[src/rtl/cursor_position_ctrl.sv]
// rtl/cursor_position_ctrl.sv - 8x8 cursor tracker with button auto-repeat (edge wrap via CURSOR_WRAP_EN)
module cursor_position_ctrl #(
    parameter int HOLD_CYCLES   = 12_500_000,
    parameter int REPEAT_CYCLES = 2_500_000,
    parameter logic [5:0] RESET_POS = 6'd0
) (
    input  logic       clk,
    input  logic       reset,
    input  logic       up,
    input  logic       down,
    input  logic       left,
    input  logic       right,
    output logic [5:0] position,
    output logic       moved
);

    localparam int MAX_CYCLES = (HOLD_CYCLES > REPEAT_CYCLES) ? HOLD_CYCLES : REPEAT_CYCLES;
    localparam int CW = $clog2(MAX_CYCLES + 1);
    localparam logic [CW-1:0] HOLD_LAST   = CW'(HOLD_CYCLES - 1);
    localparam logic [CW-1:0] REPEAT_LAST = CW'(REPEAT_CYCLES - 1);

    // Direction vector bit order: {up, down, left, right}
    localparam logic [3:0] D_RIGHT = 4'b0001;
    localparam logic [3:0] D_LEFT  = 4'b0010;
    localparam logic [3:0] D_DOWN  = 4'b0100;
    localparam logic [3:0] D_UP    = 4'b1000;

    typedef enum logic [1:0] {IDLE, HOLD, REPEAT} state_t;

    logic [3:0]    sync1;
    logic [3:0]    dir;
    logic [3:0]    held;
    logic [CW-1:0] cnt;
    state_t        state;
    logic          single;
    logic [5:0]    next_pos;

    // Compute the cell reached by one move in direction d; only one field changes
    function automatic logic [5:0] step(input logic [5:0] p, input logic [3:0] d);
        logic [2:0] row;
        logic [2:0] col;
        row = p[5:3];
        col = p[2:0];
`ifdef CURSOR_WRAP_EN
        case (d)
            D_RIGHT: col = col + 3'd1;
            D_LEFT:  col = col - 3'd1;
            D_DOWN:  row = row + 3'd1;
            D_UP:    row = row - 3'd1;
            default: ;
        endcase
`else
        case (d)
            D_RIGHT: if (col != 3'd7) col = col + 3'd1;
            D_LEFT:  if (col != 3'd0) col = col - 3'd1;
            D_DOWN:  if (row != 3'd7) row = row + 3'd1;
            D_UP:    if (row != 3'd0) row = row - 3'd1;
            default: ;
        endcase
`endif
        return {row, col};
    endfunction

    // Two-flop synchronizers for the raw asynchronous buttons
    always_ff @(posedge clk or posedge reset) begin
        if (reset) begin
            sync1 <= 4'd0;
            dir   <= 4'd0;
        end else begin
            sync1 <= {up, down, left, right};
            dir   <= sync1;
        end
    end

    // Exactly one button counts as a direction; none or several are ignored
    assign single   = $onehot(dir);
    assign next_pos = step(position, dir);

    // Press / hold / repeat FSM with registered position and move pulse
    always_ff @(posedge clk or posedge reset) begin
        if (reset) begin
            state    <= IDLE;
            held     <= 4'd0;
            cnt      <= '0;
            position <= RESET_POS;
            moved    <= 1'b0;
        end else begin
            moved <= 1'b0;
            case (state)
                IDLE: begin
                    cnt <= '0;
                    if (single) begin
                        position <= next_pos;
                        moved    <= (next_pos != position);
                        held     <= dir;
                        state    <= HOLD;
                    end
                end
                HOLD, REPEAT: begin
                    if (dir != held) begin
                        // Release or direction change: a pending repeat is dropped
                        cnt <= '0;
                        if (single) begin
                            position <= next_pos;
                            moved    <= (next_pos != position);
                            held     <= dir;
                            state    <= HOLD;
                        end else begin
                            state <= IDLE;
                        end
                    end else if (cnt == ((state == HOLD) ? HOLD_LAST : REPEAT_LAST)) begin
                        cnt      <= '0;
                        position <= next_pos;
                        moved    <= (next_pos != position);
                        state    <= REPEAT;
                    end else begin
                        cnt <= cnt + 1'b1;
                    end
                end
                default: begin
                    state <= IDLE;
                    cnt   <= '0;
                end
            endcase
        end
    end

endmodule

[config.mk]
export PLATFORM = asap7
export DESIGN_NAME = cursor_position_ctrl
export DESIGN_NICKNAME = d
export VERILOG_FILES = /design/src/rtl/cursor_position_ctrl.sv
export SDC_FILE = /design/constraint.sdc
export NUM_CORES = 1
export LEC_CHECK = 0
export BUFFER_PORTS_ARGS = -buffer_cell BUFx2_ASAP7_75t_R
export CAP_MARGIN = 40
export CORE_MARGIN = 2
export CORE_UTILIZATION = 39
export CORNER = WC
export CTS_BUF_LIST = BUFx4_ASAP7_75t_R
export CTS_CLUSTER_SIZE = 10
export DETAILED_ROUTE_END_ITERATION = 6
export PLACE_DENSITY = 0.6
export SLEW_MARGIN = 40
export SYNTH_ARGS = -nofsm -noshare
export SYNTH_HDL_FRONTEND = slang
export SYNTH_SLANG_ARGS = --single-unit
export TNS_END_PERCENT = 30
[constraint.sdc]
# times in ps, capacitances in fF
create_clock -name clk -period 533 [get_ports clk]
set_input_delay 53.3 -clock clk [delete_from_list [all_inputs] [get_ports clk]]
set_output_delay 53.3 -clock clk [all_outputs]
set_load 1 [all_outputs]
# [Yosys cells after proc, flatten, opt, wreduce, memory -nomap -nowiden]
# Cells that the tools add are included.
[totals] register_bits=45 in_bits=6 out_inout_bits=7 elab_cells=64
[classes] addsub=8 n_eq_ne=15 mux=26 reduce_logical=8
[op_table] operator="24-bit 2-to-1 mux" n=4
[op_table] operator="24-bit by 1-bit adder with 24-bit output, second input constant" n=1
[op_table] operator="24-bit == test" n=1
[op_table] operator="6-bit 2-to-1 mux" n=3
[op_table] operator="3-bit 2-to-1 mux" n=4
[op_table] operator="3-bit one-hot mux with 2 select lines" n=2
[op_table] operator="6-bit one-hot mux with 2 select lines" n=1
[op_table] operator="3-bit != test, second input constant" n=3
[op_table] operator="4-bit 2-to-1 mux" n=2
[op_table] operator="4-bit one-hot mux with 2 select lines" n=1
[op_table] operator="3-bit by 1-bit adder with 3-bit output, second input constant" n=2
[op_table] operator="2-bit 2-to-1 mux" n=3
[op_table] operator="6-bit != test" n=1
[op_table] operator="2-bit AND reduction" n=3
[op_table] operator="3-bit nonzero test" n=2
[op_table] operator="3-bit by 1-bit subtractor with 3-bit output, second input constant" n=2
[op_table] operator="1-bit by 1-bit adder with 2-bit output" n=2
[op_table] operator="4-bit by 1-bit == test with 1-bit output, second input constant" n=1
[op_table] operator="4-bit by 2-bit == test with 1-bit output, second input constant" n=1
[op_table] operator="4-bit by 3-bit == test with 1-bit output, second input constant" n=1
[op_table] operator="4-bit == test, second input constant" n=1
[op_table] operator="1-bit 2-to-1 mux" n=4
[op_table] operator="2-bit != test, second input constant" n=2
[op_table] operator="4-bit != test" n=1
[op_table] operator="9 further kinds" n=9

# [Logic depth before layout (Yosys ltp)]
# Gate-level depths: netlist of the first run.
[depth] ltp_word=7 mapped_depth=8 ltp_nobuf=6

# [Least setup slack after synthesis of the first run]
# Ideal clock, no wire load.
[synth_path] path_type="reg2reg" from="register cnt[0]" to="register cnt[17]" setup_time_ps=33.3 arrival_time_ps=517.7 required_ps=499.7 setup_slack_ps=-18.0 stages_incl_launch_ff=9 path_buffers=2 period_less_slack_ps=551.0 path_cell_list="DFFASRHQNx1 -> OR5x2 -> OR4x1 -> BUFx6f -> OR4x2 -> OR2x2 -> NAND2x1 -> OA211x2 -> BUFx2"
[synth_via] elab_chain_len=4 word_cells_on_any_way=5
[synth_rtl] item="start: declaration" line_no="33" text="logic [CW-1:0] cnt;"
[synth_rtl] item="start signal: assignment" line_no="117" text="cnt <= cnt + 1'b1;"
[synth_rtl] item="24-bit by 1-bit adder with 24-bit output / 24-bit == test (equally long branches)" line_no="117, 111"
[synth_rtl] item="24-bit 2-to-1 mux *" line_no="111" text="end else if (cnt == ((state == HOLD) ? HOLD_LAST : REPEAT_LAST)) begin"
[synth_rtl] item="24-bit 2-to-1 mux *" line_no="100" text="if (dir != held) begin"
[synth_rtl] item="24-bit 2-to-1 mux *" line_no="89" text="case (state)"
# Every way passes the cells marked *; elsewhere a longest branch is shown, timed or not.
# A chain may end at the register's enable or synchronous reset.

# [Worst setup path after layout of the first run]
[layout_path] from="register cnt[4]" to="register cnt[23]"
# Same word-level chain as after synthesis.

==> Implementation_results.wiki, run 1 <==
{| class="wikitable"
! Metric !! Value
|-
| M2 routed wirelength after detailed routing || roughly 270 um
|-
| Violations in the final reports || negative hold slack
|-
| Number of cells upsized or downsized after cts || 0
|-
| Total number of yosys warnings || 1
|-
| Clock transition at the register clock pins on the worst setup and hold paths after CTS || around 43 ps
|-
| Die Y-Extent || 13.58 um
|-
| Wire length per cell after detailed routing || between 1.5 and 2 um
|-
| Fill cells || roughly 460
|-
| Die footprint || about 180 um^2
|-
| Overall routed net length || approximately 640 um
|-
| Ys flop type || DFFASRHQNx1_ASAP7_75t_R
|-
| Share of flip-flops with an asynchronous set or reset after synthesis || 1.000
|-
| Post-synthesis cell area || between 30 and 40 um^2
|-
| Critical path start-end classification || reg -> reg
|-
| Number of max-slew violations in the final report || 0
|-
| Data required time at the worst endpoint || approximately 590 ps
|-
| Area inside the core boundary || between 80 and 90 um^2
|-
| Number of port buffers || 12
|-
| Setup repair after global routing missed its margin || false
|-
| Power per cell area || approximately 3900 nW/um^2
|-
| DP HPWL || roughly 480 um
|-
| Number of detailed-route iterations in the first pass || 4
|-
| Worst-margin pin slew || ~170 ps
|-
| FF+latch count, synth || 45
|-
| Worst hold margin || -0.7947 ps
|-
| Final weighted congestion of routability-driven global placement || about 0.55
|-
| M4 Routed Length || between 50 and 60 um
|-
| Largest net degree at the start of global routing || 37
|-
| Via count of the first global-routing pass || 2211
|-
| Via count || about 2.5k
|-
| Clock root buffer || BUFx4_ASAP7_75t_R
|-
| Final worst-path setup slack || roughly 22 ps
|-
| Total grt overflow || 0
|-
| Arrival @ worst endpoint || 567 ps
|-
| Remaining routing DRC violations || 0
|-
| Post-layout instance area || around 43 um^2
|-
| Layout overhead on the synthesized area || 18.87%
|-
| Layout Skew || around 6 ps
|-
| Type of element capturing the critical path || register
|-
| Number of levels the H-tree was split into || 2
|-
| Part of the Yosys area used for sequential elements || 0.4768
|-
| Post-route ant nets || 0
|-
| Achievable frequency || 1.956 GHz
|-
| Chip Width || roughly 14 um
|-
| CTS tree || done
|-
| I/O pin cnt || 13
|-
| Number of hold-repair buffers added at the cts stage || 8
|-
| First-pass GRT wire length || around 1.1 mm
|-
| Worst slack after detailed placement || between 20 and 30 ps
|-
| Clock insertion delay at the later pin of the skew report || around 84 ps
|-
| Post-layout min period || a little over 500 ps
|-
| Max-Slew Margin vs Limit || 0.4828
|-
| Critical Path Fanout Max || 7
|-
| Fraction of final layout cells sized beyond drive strength 1 || 0.2752
|-
| Final count of negative-setup-slack endpoints || 0
|-
| Number of clock sinks || 45
|-
| Result of the run || finished, violations left
|-
| VDD IR max || 1380 uV
|-
| Vias per cell || around 6.4
|-
| Starting DRT DRC Count || 64
|-
| Clock buffers created by TritonCTS || 5
|-
| Final hold viol count || 1
|-
| Kind of start point of the critical path || register
|-
| Synthesized area per cell || 0.1454 um^2
|-
| Hold/Removal Path Class || in -> async
|-
| Overall fraction of global-route tracks in use || 0.04301
|-
| Initial Util || 0.4101
|-
| Final net count || approximately 330
|-
| Static power due to leakage || approximately 400 nW
|-
| Clock Path Buffers || 2
|-
| Total Neg Setup Slack || 0 ps
|-
| Post-detailed-placement cell area || a little over 40 um^2
|-
| Number of distinct standard cells referenced by the synthesized netlist || 31
|-
| Final worst-path cycle share || 0.9593
|-
| Routed M3 length || 307 um
|-
| Cell Rows || 34
|-
| Number of max-capacitance violations reported || 0
|-
| Setup Buffers After CTS || 0
|-
| Gate Count Post-Synth || ~250
|-
| Antenna Diode Count || 0
|-
| Commonest cells after routing, fill and taps aside || 45 x DFFASRHQNx1_ASAP7_75t_R, 45 x TIEHIx1_ASAP7_75t_R, 37 x BUFx2_ASAP7_75t_R
|}
==> layout make-up <==
type,instances,area (um^2),area share
Tie cell,45,1.968,0.04628
Multi-Input combinational cell,163,16.75,0.3939
Clock inverter,3,0.2624,0.006171
Inverter,29,1.298,0.03051
Timing Repair Buffer,37,2.697,0.06342
Clock buffer,5,0.5103,0.01200
Tap cell,68,1.983,0.04662
Sequential cell,45,17.06,0.4011
==> layer usage <==
layer	part of all wire	track usage	vias to the layer above
M1	-	-	966
M2	0.42	0.1027	1420
M3	0.48	0.08357	113
M4	0.080	0.01522	10
M5	0.014	0.008012	0
M6	0	0	0
M7	0	0	-
==> power breakdown <==
part,internal (mW),switching [mW]
clock,0.0157,0.0273
combinational,0.0244,0.0229
sequential,0.0653,0.00997
==> flip-flops by register name, summed over array words and instances (netlist names) <==
signal and count:
sync1 4, moved 1, dir 4, state 2
position 6, cnt 24, held 4
==> worst paths after layout <==
check	startpoint	end	cells after the start	slack, ps
hold / removal	reset	dir[0]$_DFF_PP0_	2	-0.8
min in group clk	right	sync1[0]$_DFF_PP0_	3	16
hold reg to reg	sync1[3]$_DFF_PP0_	dir[3]$_DFF_PP0_	1	67
setup reg to reg	cnt[4]$_DFF_PP0_	cnt[23]$_DFF_PP0_	6	22
max in group asynchronous	reset	position[1]$_DFFE_PP0P_	3	408
setup / recovery	cnt[4]$_DFF_PP0_	cnt[23]$_DFF_PP0_	6	22
==> metrics by stage <==
| stage | utilization | hold slack, ps | instances | power, mW |
|---|---|---|---|---|
| after global routing | 0.4875 | 0.3074 | 395 | 0.1738 |
| after detailed placement | 0.4719 | 60.30 | 379 | 0.1243 |
| after global placement | 0.4718 | 60.14 | 379 | 0.1243 |
| final | 0.4875 | -0.7947 | 395 | 0.1660 |
| after floorplan | - | 34.44 | 290 | 0.1144 |
| after CTS | 0.4875 | 1.928 | 395 | 0.1674 |
==> cell families after synthesis <==
| logic type | count (synthesis) | synth area share |
|---|---|---|
| and+or+nand+nor | 115 | 0.2979 |
| buffers and inverters | 37 | 0.05379 |
| DFF | 45 | 0.4768 |
| other | 1 | 0.001222 |
| AOI/OAI and AO/OA | 37 | 0.1206 |
| xor gates and xnor gates | 11 | 0.04971 |
==> synth_stat cells, drive strengths merged, types with 2 or more instances <==
cell / n / share of area
OR5: 2 / 0.0069
OA211: 2 / 0.0065
OR3: 16 / 0.039
OR4: 8 / 0.023
AND2: 16 / 0.041
AOI21: 5 / 0.016
NOR2: 8 / 0.020
INV: 29 / 0.035
AO32: 3 / 0.0098
AND3: 22 / 0.054
BUF: 8 / 0.018
OAI21: 6 / 0.020
AO221: 4 / 0.016
AOI22: 2 / 0.0081
XOR2: 2 / 0.0090
XNOR2: 9 / 0.041
AO21: 5 / 0.012
OA21: 6 / 0.017
DFFASRHQN: 45 / 0.48
NAND2: 21 / 0.051
OR2: 8 / 0.021
AND4: 9 / 0.026
AO22: 4 / 0.015
AND5: 5 / 0.016
==> critical path, stage by stage (launching register included) <==
cell                     delay, ps
DFFASRHQNx1_ASAP7_75t_R         98
OR5x2_ASAP7_75t_R               92
OR4x1_ASAP7_75t_R               73
OR4x2_ASAP7_75t_R               93
OR4x1_ASAP7_75t_R               73
XNOR2x1_ASAP7_75t_R             24
AND2x4_ASAP7_75t_R              31
No activity file was read; power rests on OpenSTA's default activity.
==> run 2, diff against run 1 <==
--- a/config.mk
+++ b/config.mk
@@ -5,7 +5,6 @@
 export SDC_FILE = /design/constraint.sdc
 export NUM_CORES = 1
 export LEC_CHECK = 0
-export BUFFER_PORTS_ARGS = -buffer_cell BUFx2_ASAP7_75t_R
 export CAP_MARGIN = 40
 export CORE_MARGIN = 2
 export CORE_UTILIZATION = 39
@@ -13,7 +12,8 @@
 export CTS_BUF_LIST = BUFx4_ASAP7_75t_R
 export CTS_CLUSTER_SIZE = 10
 export DETAILED_ROUTE_END_ITERATION = 6
-export PLACE_DENSITY = 0.6
+export DONT_BUFFER_PORTS = 1
+export PLACE_DENSITY = 0.59
 export SLEW_MARGIN = 40
 export SYNTH_ARGS = -nofsm -noshare
 export SYNTH_HDL_FRONTEND = slang
==> Implementation_results.wiki, run 2 (synthesis results as in run 1) <==
{| class="wikitable"
! Metric !! Value
|-
| Result of the run || finished, final reports clean
|-
| CTS tree || done
|-
| Power Total || 165.0 uW (-0.59%)
|-
| Via count || 2482 (-1.1%)
|-
| Clock buffers created by TritonCTS || 5 (unchanged)
|-
| Vias per cell || 6.380 (+0.45%)
|-
| Sequential share of power || 0.457 (+0.003)
|-
| Critical path start-end classification || reg -> reg
|-
| M4 Use GR || 0.01674 (+0.001522)
|-
| Timing startpoint of the critical path || cnt[3]$_DFF_PP0_
|-
| Clock transition at the register clock pins on the worst setup and hold paths after CTS || 47 ps (+5 ps)
|-
| Data required time at the worst endpoint || 592 ps (+3 ps)
|-
| Kind of start point of the critical path || register
|-
| Achievable frequency || 1.946 GHz (-0.52%)
|-
| I/O pin cnt || 13 (unchanged)
|-
| Number of max-slew violations in the final report || 0 (unchanged)
|-
| Final net count || 326 (-1.8%)
|-
| Final count of negative-setup-slack endpoints || 0 (unchanged)
|-
| Overall fraction of global-route tracks in use || 0.04404 (+0.001028)
|-
| Worst setup path endpoint || cnt[23]$_DFF_PP0_
|-
| Internal cell power || 102.7 uW (-2.6%)
|-
| Top flop regs || cnt: 24 flops, position: 6 flops
|-
| Post-layout instance area || 42.43 um^2 (-0.24%)
|-
| Critical Path Fanout Max || 6 (-1)
|-
| Number of levels the H-tree was split into || 2 (unchanged)
|-
| Die Y-Extent || 13.58 um (unchanged)
|-
| Critical register-to-register path endpoint || cnt[23]$_DFF_PP0_
|-
| Largest net degree at the start of global routing || 24 (-35%)
|-
| Static power due to leakage || 403.0 nW (-1.1%)
|-
| Wire length per cell after detailed routing || 1.656 um (+2.2%)
|-
| M2 routing resource usage after global routing || 0.1083 (+0.005564)
|-
| Power dissipated by switching net loads || 61.89 uW (+2.9%)
|-
| Max-Slew Margin vs Limit || 0.6657 (+0.1828)
|-
| Flip-flop count of the largest register, all copies and words added || 24 (unchanged)
|-
| Via count of the first global-routing pass || 2209 (-0.090%)
|-
| Proportion of power drawn by combinational gates || 0.255 (-0.032)
|-
| Final weighted congestion of routability-driven global placement || 0.5459 (-0.15%)
|-
| Cell Rows || 34 (unchanged)
|-
| Post-detailed-placement cell area || 40.24 um^2 (-2.3%)
|-
| Number of clock sinks || 45 (unchanged)
|-
| GR peak layer || M2
|-
| Setup slack of the worst register-to-register path || 19 ps (-3 ps)
|-
| Number of port buffers || 0 (-12)
|-
| Area inside the core boundary || 87.25 um^2 (unchanged)
|-
| Chip Width || 13.58 um (unchanged)
|-
| Final worst-path cycle share || 0.9643 (+0.004980)
|-
| Commonest cells after routing, fill and taps aside || 45 x DFFASRHQNx1_ASAP7_75t_R, 45 x TIEHIx1_ASAP7_75t_R, 30 x BUFx2_ASAP7_75t_R
|-
| Clock Path Buffers || 2 (unchanged)
|-
| Switching Fraction || 0.3751 (+0.01260)
|-
| Post-layout min period || 514.0 ps (+2.655 ps)
|-
| Number of cells upsized or downsized after cts || 0 (unchanged)
|-
| Final hold viol count || 0 (-1)
|-
| Power per cell area || 3889 nW/um^2 (-0.35%)
|-
| First-pass GRT wire length || 1.068 mm (+1.3%)
|-
| Clock insertion delay at the later pin of the skew report || 86 ps (+3 ps)
|-
| Fill cells || 465 (+2.0%)
|-
| Portion of total power attributed to the clock network || 0.288 (+0.028)
|-
| Hold/Removal Path Class || in -> async
|-
| Post-route ant nets || 0 (unchanged)
|-
| Starting DRT DRC Count || 98 (+53%)
|-
| Setup repair after global routing missed its margin || false
|-
| Arrival @ worst endpoint || 573 ps (+6 ps)
|-
| Initial Util || 0.4101 (unchanged)
|-
| Number of max-capacitance violations reported || 0 (unchanged)
|-
| Largest register by flop count || cnt
|-
| Remaining routing DRC violations || 0 (unchanged)
|-
| Type of element capturing the critical path || register
|-
| Layout Skew || 7.152 ps (+1.149 ps)
|-
| Die footprint || 184.4 um^2 (unchanged)
|-
| Antenna Diode Count || 0 (unchanged)
|-
| Setup Buffers After CTS || 0 (unchanged)
|-
| Total grt overflow || 0 (unchanged)
|-
| VDD IR max || 1568 uV (+14%)
|-
| Clock root buffer || BUFx4_ASAP7_75t_R
|-
| M3 capacity usage during global routing || 0.08092 (-0.002642)
|-
| Number of detailed-route iterations in the first pass || 2 (-2)
|-
| Worst-margin pin slew || 107.0 ps (-58.51 ps)
|-
| Layout overhead on the synthesized area || 18.58%
|-
| Fraction of final layout cells sized beyond drive strength 1 || 0.2617 (-0.01355)
|-
| Startpoint of the most critical register-to-register path || cnt[3]$_DFF_PP0_
|-
| Number of cells on the worst reg-to-reg path || 6 (unchanged)
|-
| Overall routed net length || 644 um (+0.63%)
|-
| DP HPWL || 474 um (-0.67%)
|}
==> run 2: metrics by stage <==
stage	TNS [ps]	hold slack [ps]	instances	util	worst slack, ps
after global placement	0	34.53	366	0.4611	30.21
after CTS	0	9.712	389	0.4863	18.79
after detailed placement	0	34.53	366	0.4612	27.19
after global routing	0	6.491	389	0.4863	5.048
after floorplan	-33.18	34.44	290	-	-17.95
final	0	11.10	389	0.4863	19.04
==> run 2: routing by layer <==
layer | routed length [um] | vias to the layer above | part of all wire
M7 | 0 | - | 0
M6 | 0 | 0 | 0
M5 | 12 | 0 | 0.019
M4 | 54 | 11 | 0.084
M3 | 301 | 100 | 0.47
M2 | 276 | 1418 | 0.43
M1 | - | 953 | -
==> run 2: power groups by stage <==
stage / Combinational (mW) / Clock [mW] / Sequential (mW)
2_1_floorplan: 0.0384 / 0 / 0.0760
3_3_place_gp: 0.0410 / 0 / 0.0771
3_5_place_dp: 0.0413 / 0 / 0.0771
4_1_cts: 0.0428 / 0.0485 / 0.0753
5_1_grt: 0.0458 / 0.0511 / 0.0760
6_report: 0.0421 / 0.0475 / 0.0754
==> run 2: cell type report <==
| class | count | area, um^2 | area share |
|---|---|---|---|
| Clock inverter | 3 | 0.5832 | 0.01375 |
| Tie cell | 45 | 1.968 | 0.04639 |
| Tap cell | 68 | 1.983 | 0.04674 |
| Multi-Input combinational cell | 163 | 16.75 | 0.3948 |
| Timing Repair Buffer | 31 | 2.274 | 0.05361 |
| Clock buffer | 5 | 0.5103 | 0.01203 |
| Inverter | 29 | 1.298 | 0.03058 |
| Sequential cell | 45 | 17.06 | 0.4021 |
==> run 2: what timing repair did <==
action,in CTS,in global routing
endpoints found under the setup margin,0,0
hold buffers,15,0
hold endpoints to repair,38,0
==> run 2: worst max-delay path, cell delays in order, from the launching register on <==
cell	delay, ps
DFFASRHQNx1_ASAP7_75t_R	100
OR5x2_ASAP7_75t_R	91
OR4x1_ASAP7_75t_R	81
OR4x2_ASAP7_75t_R	90
OR4x1_ASAP7_75t_R	72
XNOR2x1_ASAP7_75t_R	24
AND2x4_ASAP7_75t_R	30
==> run 2: how the worst min path moves through the flow <==
stage / startpoint / endpoint / slack, ps / depth (start not counted)
after floorplan: right / sync1[0]$_DFF_PP0_ / 34 / 0
after global placement: up / sync1[3]$_DFF_PP0_ / 35 / 0
after detailed placement: down / sync1[2]$_DFF_PP0_ / 35 / 0
after CTS: down / sync1[2]$_DFF_PP0_ / 10 / 3
after global routing: up / sync1[3]$_DFF_PP0_ / 6 / 3
final: reset / cnt[16]$_DFF_PP0_ / 11 / 3
==> run 3, diff against run 2 <==
--- a/config.mk
+++ b/config.mk
@@ -9,11 +9,11 @@
 export CORE_MARGIN = 2
 export CORE_UTILIZATION = 39
 export CORNER = WC
-export CTS_BUF_LIST = BUFx4_ASAP7_75t_R
+export CTS_BUF_LIST = BUFx8_ASAP7_75t_R
 export CTS_CLUSTER_SIZE = 10
 export DETAILED_ROUTE_END_ITERATION = 6
 export DONT_BUFFER_PORTS = 1
-export PLACE_DENSITY = 0.59
+export PLACE_DENSITY = 0.57
 export SLEW_MARGIN = 40
 export SYNTH_ARGS = -nofsm -noshare
 export SYNTH_HDL_FRONTEND = slang
==> constraint.sdc (replaced) <==
# times in ps, capacitances in fF
create_clock -name clk -period 475 [get_ports clk]
set_input_delay 47.5 -clock clk [delete_from_list [all_inputs] [get_ports clk]]
set_output_delay 47.5 -clock clk [all_outputs]
set_load 1 [all_outputs]
==> Implementation_results.wiki, run 3 (synthesis results as in run 1) <==
{| class="wikitable"
! Metric !! Value
|-
| Result of the run || finished, violations left
|-
| Violations in the final reports || negative setup slack
|-
| Setup repair after global routing missed its margin || true
|-
| Number of clock sinks || 45 (unchanged)
|-
| Hold/Removal Path Class || in -> reg
|-
| Final net count || 339 (+4.0%)
|-
| Commonest cells after routing, fill and taps aside || 45 x DFFASRHQNx1_ASAP7_75t_R, 45 x TIEHIx1_ASAP7_75t_R, 40 x BUFx2_ASAP7_75t_R
|-
| Clock root buffer || BUFx8_ASAP7_75t_R
|-
| Arrival @ worst endpoint || 533 ps (-40 ps)
|-
| Die Y-Extent || 13.58 um (unchanged)
|-
| Total Neg Setup Slack || -23.51 ps (-23.51 ps)
|-
| Slowest cell on crit path || DFFASRHQNx1_ASAP7_75t_R
|-
| Bufs and invs on worst path || 0 (unchanged)
|-
| Vias per cell || 6.199 (-2.8%)
|-
| Final worst-path setup slack || -17.72 ps (-36.76 ps)
|-
| Overall fraction of global-route tracks in use || 0.04365 (-0.0003873)
|-
| Layout Skew || 4.152 ps (-2.999 ps)
|-
| First-pass GRT wire length || 1.037 mm (-2.9%)
|-
| Clock Path Buffers || 2 (unchanged)
|-
| Static power due to leakage || 434.0 nW (+7.7%)
|-
| Total grt overflow || 0 (unchanged)
|-
| Post-route ant nets || 0 (unchanged)
|-
| Routed M3 length || 306 um (+1.7%)
|-
| Initial Util || 0.4101 (unchanged)
|-
| Worst hold margin || 3.122 ps (-7.975 ps)
|-
| Fill cells || 473 (+1.7%)
|-
| Type of element capturing the critical path || register
|-
| DP HPWL || 479.9 um (+1.2%)
|-
| Post-layout utilization of the core || 0.4990 (+0.01270)
|-
| Final hold viol count || 0 (unchanged)
|-
| Clock insertion delay at the later pin of the skew report || 70 ps (-17 ps)
|-
| Power per cell area || 4424 nW/um^2 (+14%)
|-
| Cell Rows || 34 (unchanged)
|-
| Critical path start-end classification || reg -> reg
|-
| Number of max-capacitance violations reported || 0 (unchanged)
|-
| Final worst-path cycle share || 1.037 (+0.07303)
|-
| Starting DRT DRC Count || 74 (-24%)
|-
| Max-Slew Margin vs Limit || 0.6756 (+0.009955)
|-
| Achievable frequency || 2.030 GHz (+4.3%)
|-
| Top flop regs || cnt: 24 flops, position: 6 flops
|-
| Kind of start point of the critical path || register
|-
| Area inside the core boundary || 87.25 um^2 (unchanged)
|-
| Maximum single-stage delay on the critical path || 93 ps (-7 ps)
|-
| I/O pin cnt || 13 (unchanged)
|-
| Worst slack after detailed placement || -18.23 ps (-45.41 ps)
|-
| Post-layout min period || 492.7 ps (-21.24 ps)
|-
| Number of detailed-route iterations in the first pass || 4 (+2)
|-
| M4 Routed Length || 39 um (-28%)
|-
| Largest net degree at the start of global routing || 28 (+17%)
|-
| Clock transition at the register clock pins on the worst setup and hold paths after CTS || 26 ps (-21 ps)
|-
| Final count of negative-setup-slack endpoints || 3 (+3)
|-
| Flip-flop count of the largest register, all copies and words added || 24 (unchanged)
|-
| Layout overhead on the synthesized area || 21.68%
|-
| Antenna Diode Count || 0 (unchanged)
|-
| Overall routed net length || 638 um (-0.93%)
|-
| Largest register by flop count || cnt
|-
| Number of port buffers || 0 (unchanged)
|-
| Final weighted congestion of routability-driven global placement || 0.5628 (+3.1%)
|-
| CTS tree || done
|-
| Number of levels the H-tree was split into || 2 (unchanged)
|-
| Clock buffers created by TritonCTS || 5 (unchanged)
|-
| Via count of the first global-routing pass || 2189 (-0.91%)
|-
| Family of cells with the greatest summed delay on the critical path || simple AND/OR/NAND/NOR gates
|-
| Sequence of cells on the critical path || OR5x2 > OR4x1 > OR4x2 > OR4x1 > XNOR2x1 > AND2x4
|-
| Sequential cell area || 17.06 um^2 (unchanged)
|-
| Number of max-slew violations in the final report || 0 (unchanged)
|-
| Critical Path Fanout Max || 5 (-1)
|-
| Data required time at the worst endpoint || 515 ps (-77 ps)
|-
| Wire length per cell after detailed routing || 1.587 um (-4.1%)
|-
| Area of combinational cells with multiple inputs || 16.75 um^2 (unchanged)
|-
| Via count || 2492 (+0.40%)
|-
| M2 routed wirelength after detailed routing || 280 um (+1.4%)
|-
| Worst-margin pin slew || 103.8 ps (-3.186 ps)
|-
| VDD IR max || 1799 uV (+15%)
|-
| Fraction of final layout cells sized beyond drive strength 1 || 0.2904 (+0.02874)
|-
| Chip Width || 13.58 um (unchanged)
|-
| Die footprint || 184.4 um^2 (unchanged)
|-
| Most frequent cell on the critical path || OR4x1_ASAP7_75t_R
|-
| Remaining routing DRC violations || 0 (unchanged)
|}
-- run 3: cell count changes in the layout (fill, tap and decap cells not counted), sizes merged --
cell | previous run | this run
BUF | 36 | 49
CKINVDC | 1 | 0
INV | 31 | 32
-- run 3: power breakdown --
part	total, mW	leakage [nW]	internal [mW]	switching (mW)
clock	0.0599	19.3	0.0299	0.0300
sequential	0.0849	95.3	0.0737	0.0111
combinational	0.0478	319	0.0231	0.0244
total	0.193	434	0.127	0.0655
-- run 3: cell type report --
cell class	instances	area share
Sequential cell	45	0.3918
Multi-Input combinational cell	163	0.3848
Timing Repair Buffer	44	0.07837
Tap cell	68	0.04555
Tie cell	45	0.04521
Inverter	29	0.02947
Clock buffer	5	0.02009
Clock inverter	3	0.004689
-- run 3: worst paths after layout --
check	start	endpoint	slack, ps	depth (start not counted)
setup / recovery	cnt[4]$_DFF_PP0_	cnt[23]$_DFF_PP0_	-18	6
hold / removal	down	sync1[2]$_DFF_PP0_	3	2
setup reg to reg	cnt[4]$_DFF_PP0_	cnt[23]$_DFF_PP0_	-18	6
hold reg to reg	sync1[2]$_DFF_PP0_	dir[2]$_DFF_PP0_	68	1
max in group asynchronous	reset	cnt[18]$_DFF_PP0_	335	5
min in group asynchronous	reset	dir[2]$_DFF_PP0_	11	3
-- run 3: per-layer routing --
metal | share of wire | vias to the layer above | global-route usage
M1 | - | 979 | -
M2 | 0.44 | 1421 | 0.1037
M3 | 0.48 | 80 | 0.08357
M4 | 0.061 | 12 | 0.01478
M5 | 0.019 | 0 | 0.01113
M6 | 0 | 0 | 0
M7 | 0 | - | 0
-- run 3: stage by stage --
| step | instances | power [mW] | area, um^2 |
|---|---|---|---|
| 6_report | 402 | 0.1926 | 43.54 |
| 5_1_grt | 402 | 0.2013 | 43.54 |
| 4_1_cts | 398 | 0.1942 | 43.10 |
| 3_5_place_dp | 381 | 0.1333 | 41.36 |
| 3_3_place_gp | 381 | 0.1330 | 41.36 |
| 2_1_floorplan | 290 | 0.1283 | 37.70 |
-- run 3: what timing repair did --
| item | CTS | global route |
|---|---|---|
| resized for setup | 0 | 0 |
| endpoints found under the setup margin | 5 | 8 |
| setup buffers | 0 | 1 |
| endpoints found under the hold margin | 30 | 5 |
| pin swaps | 3 | 3 |
| hold buffers | 9 | 1 |
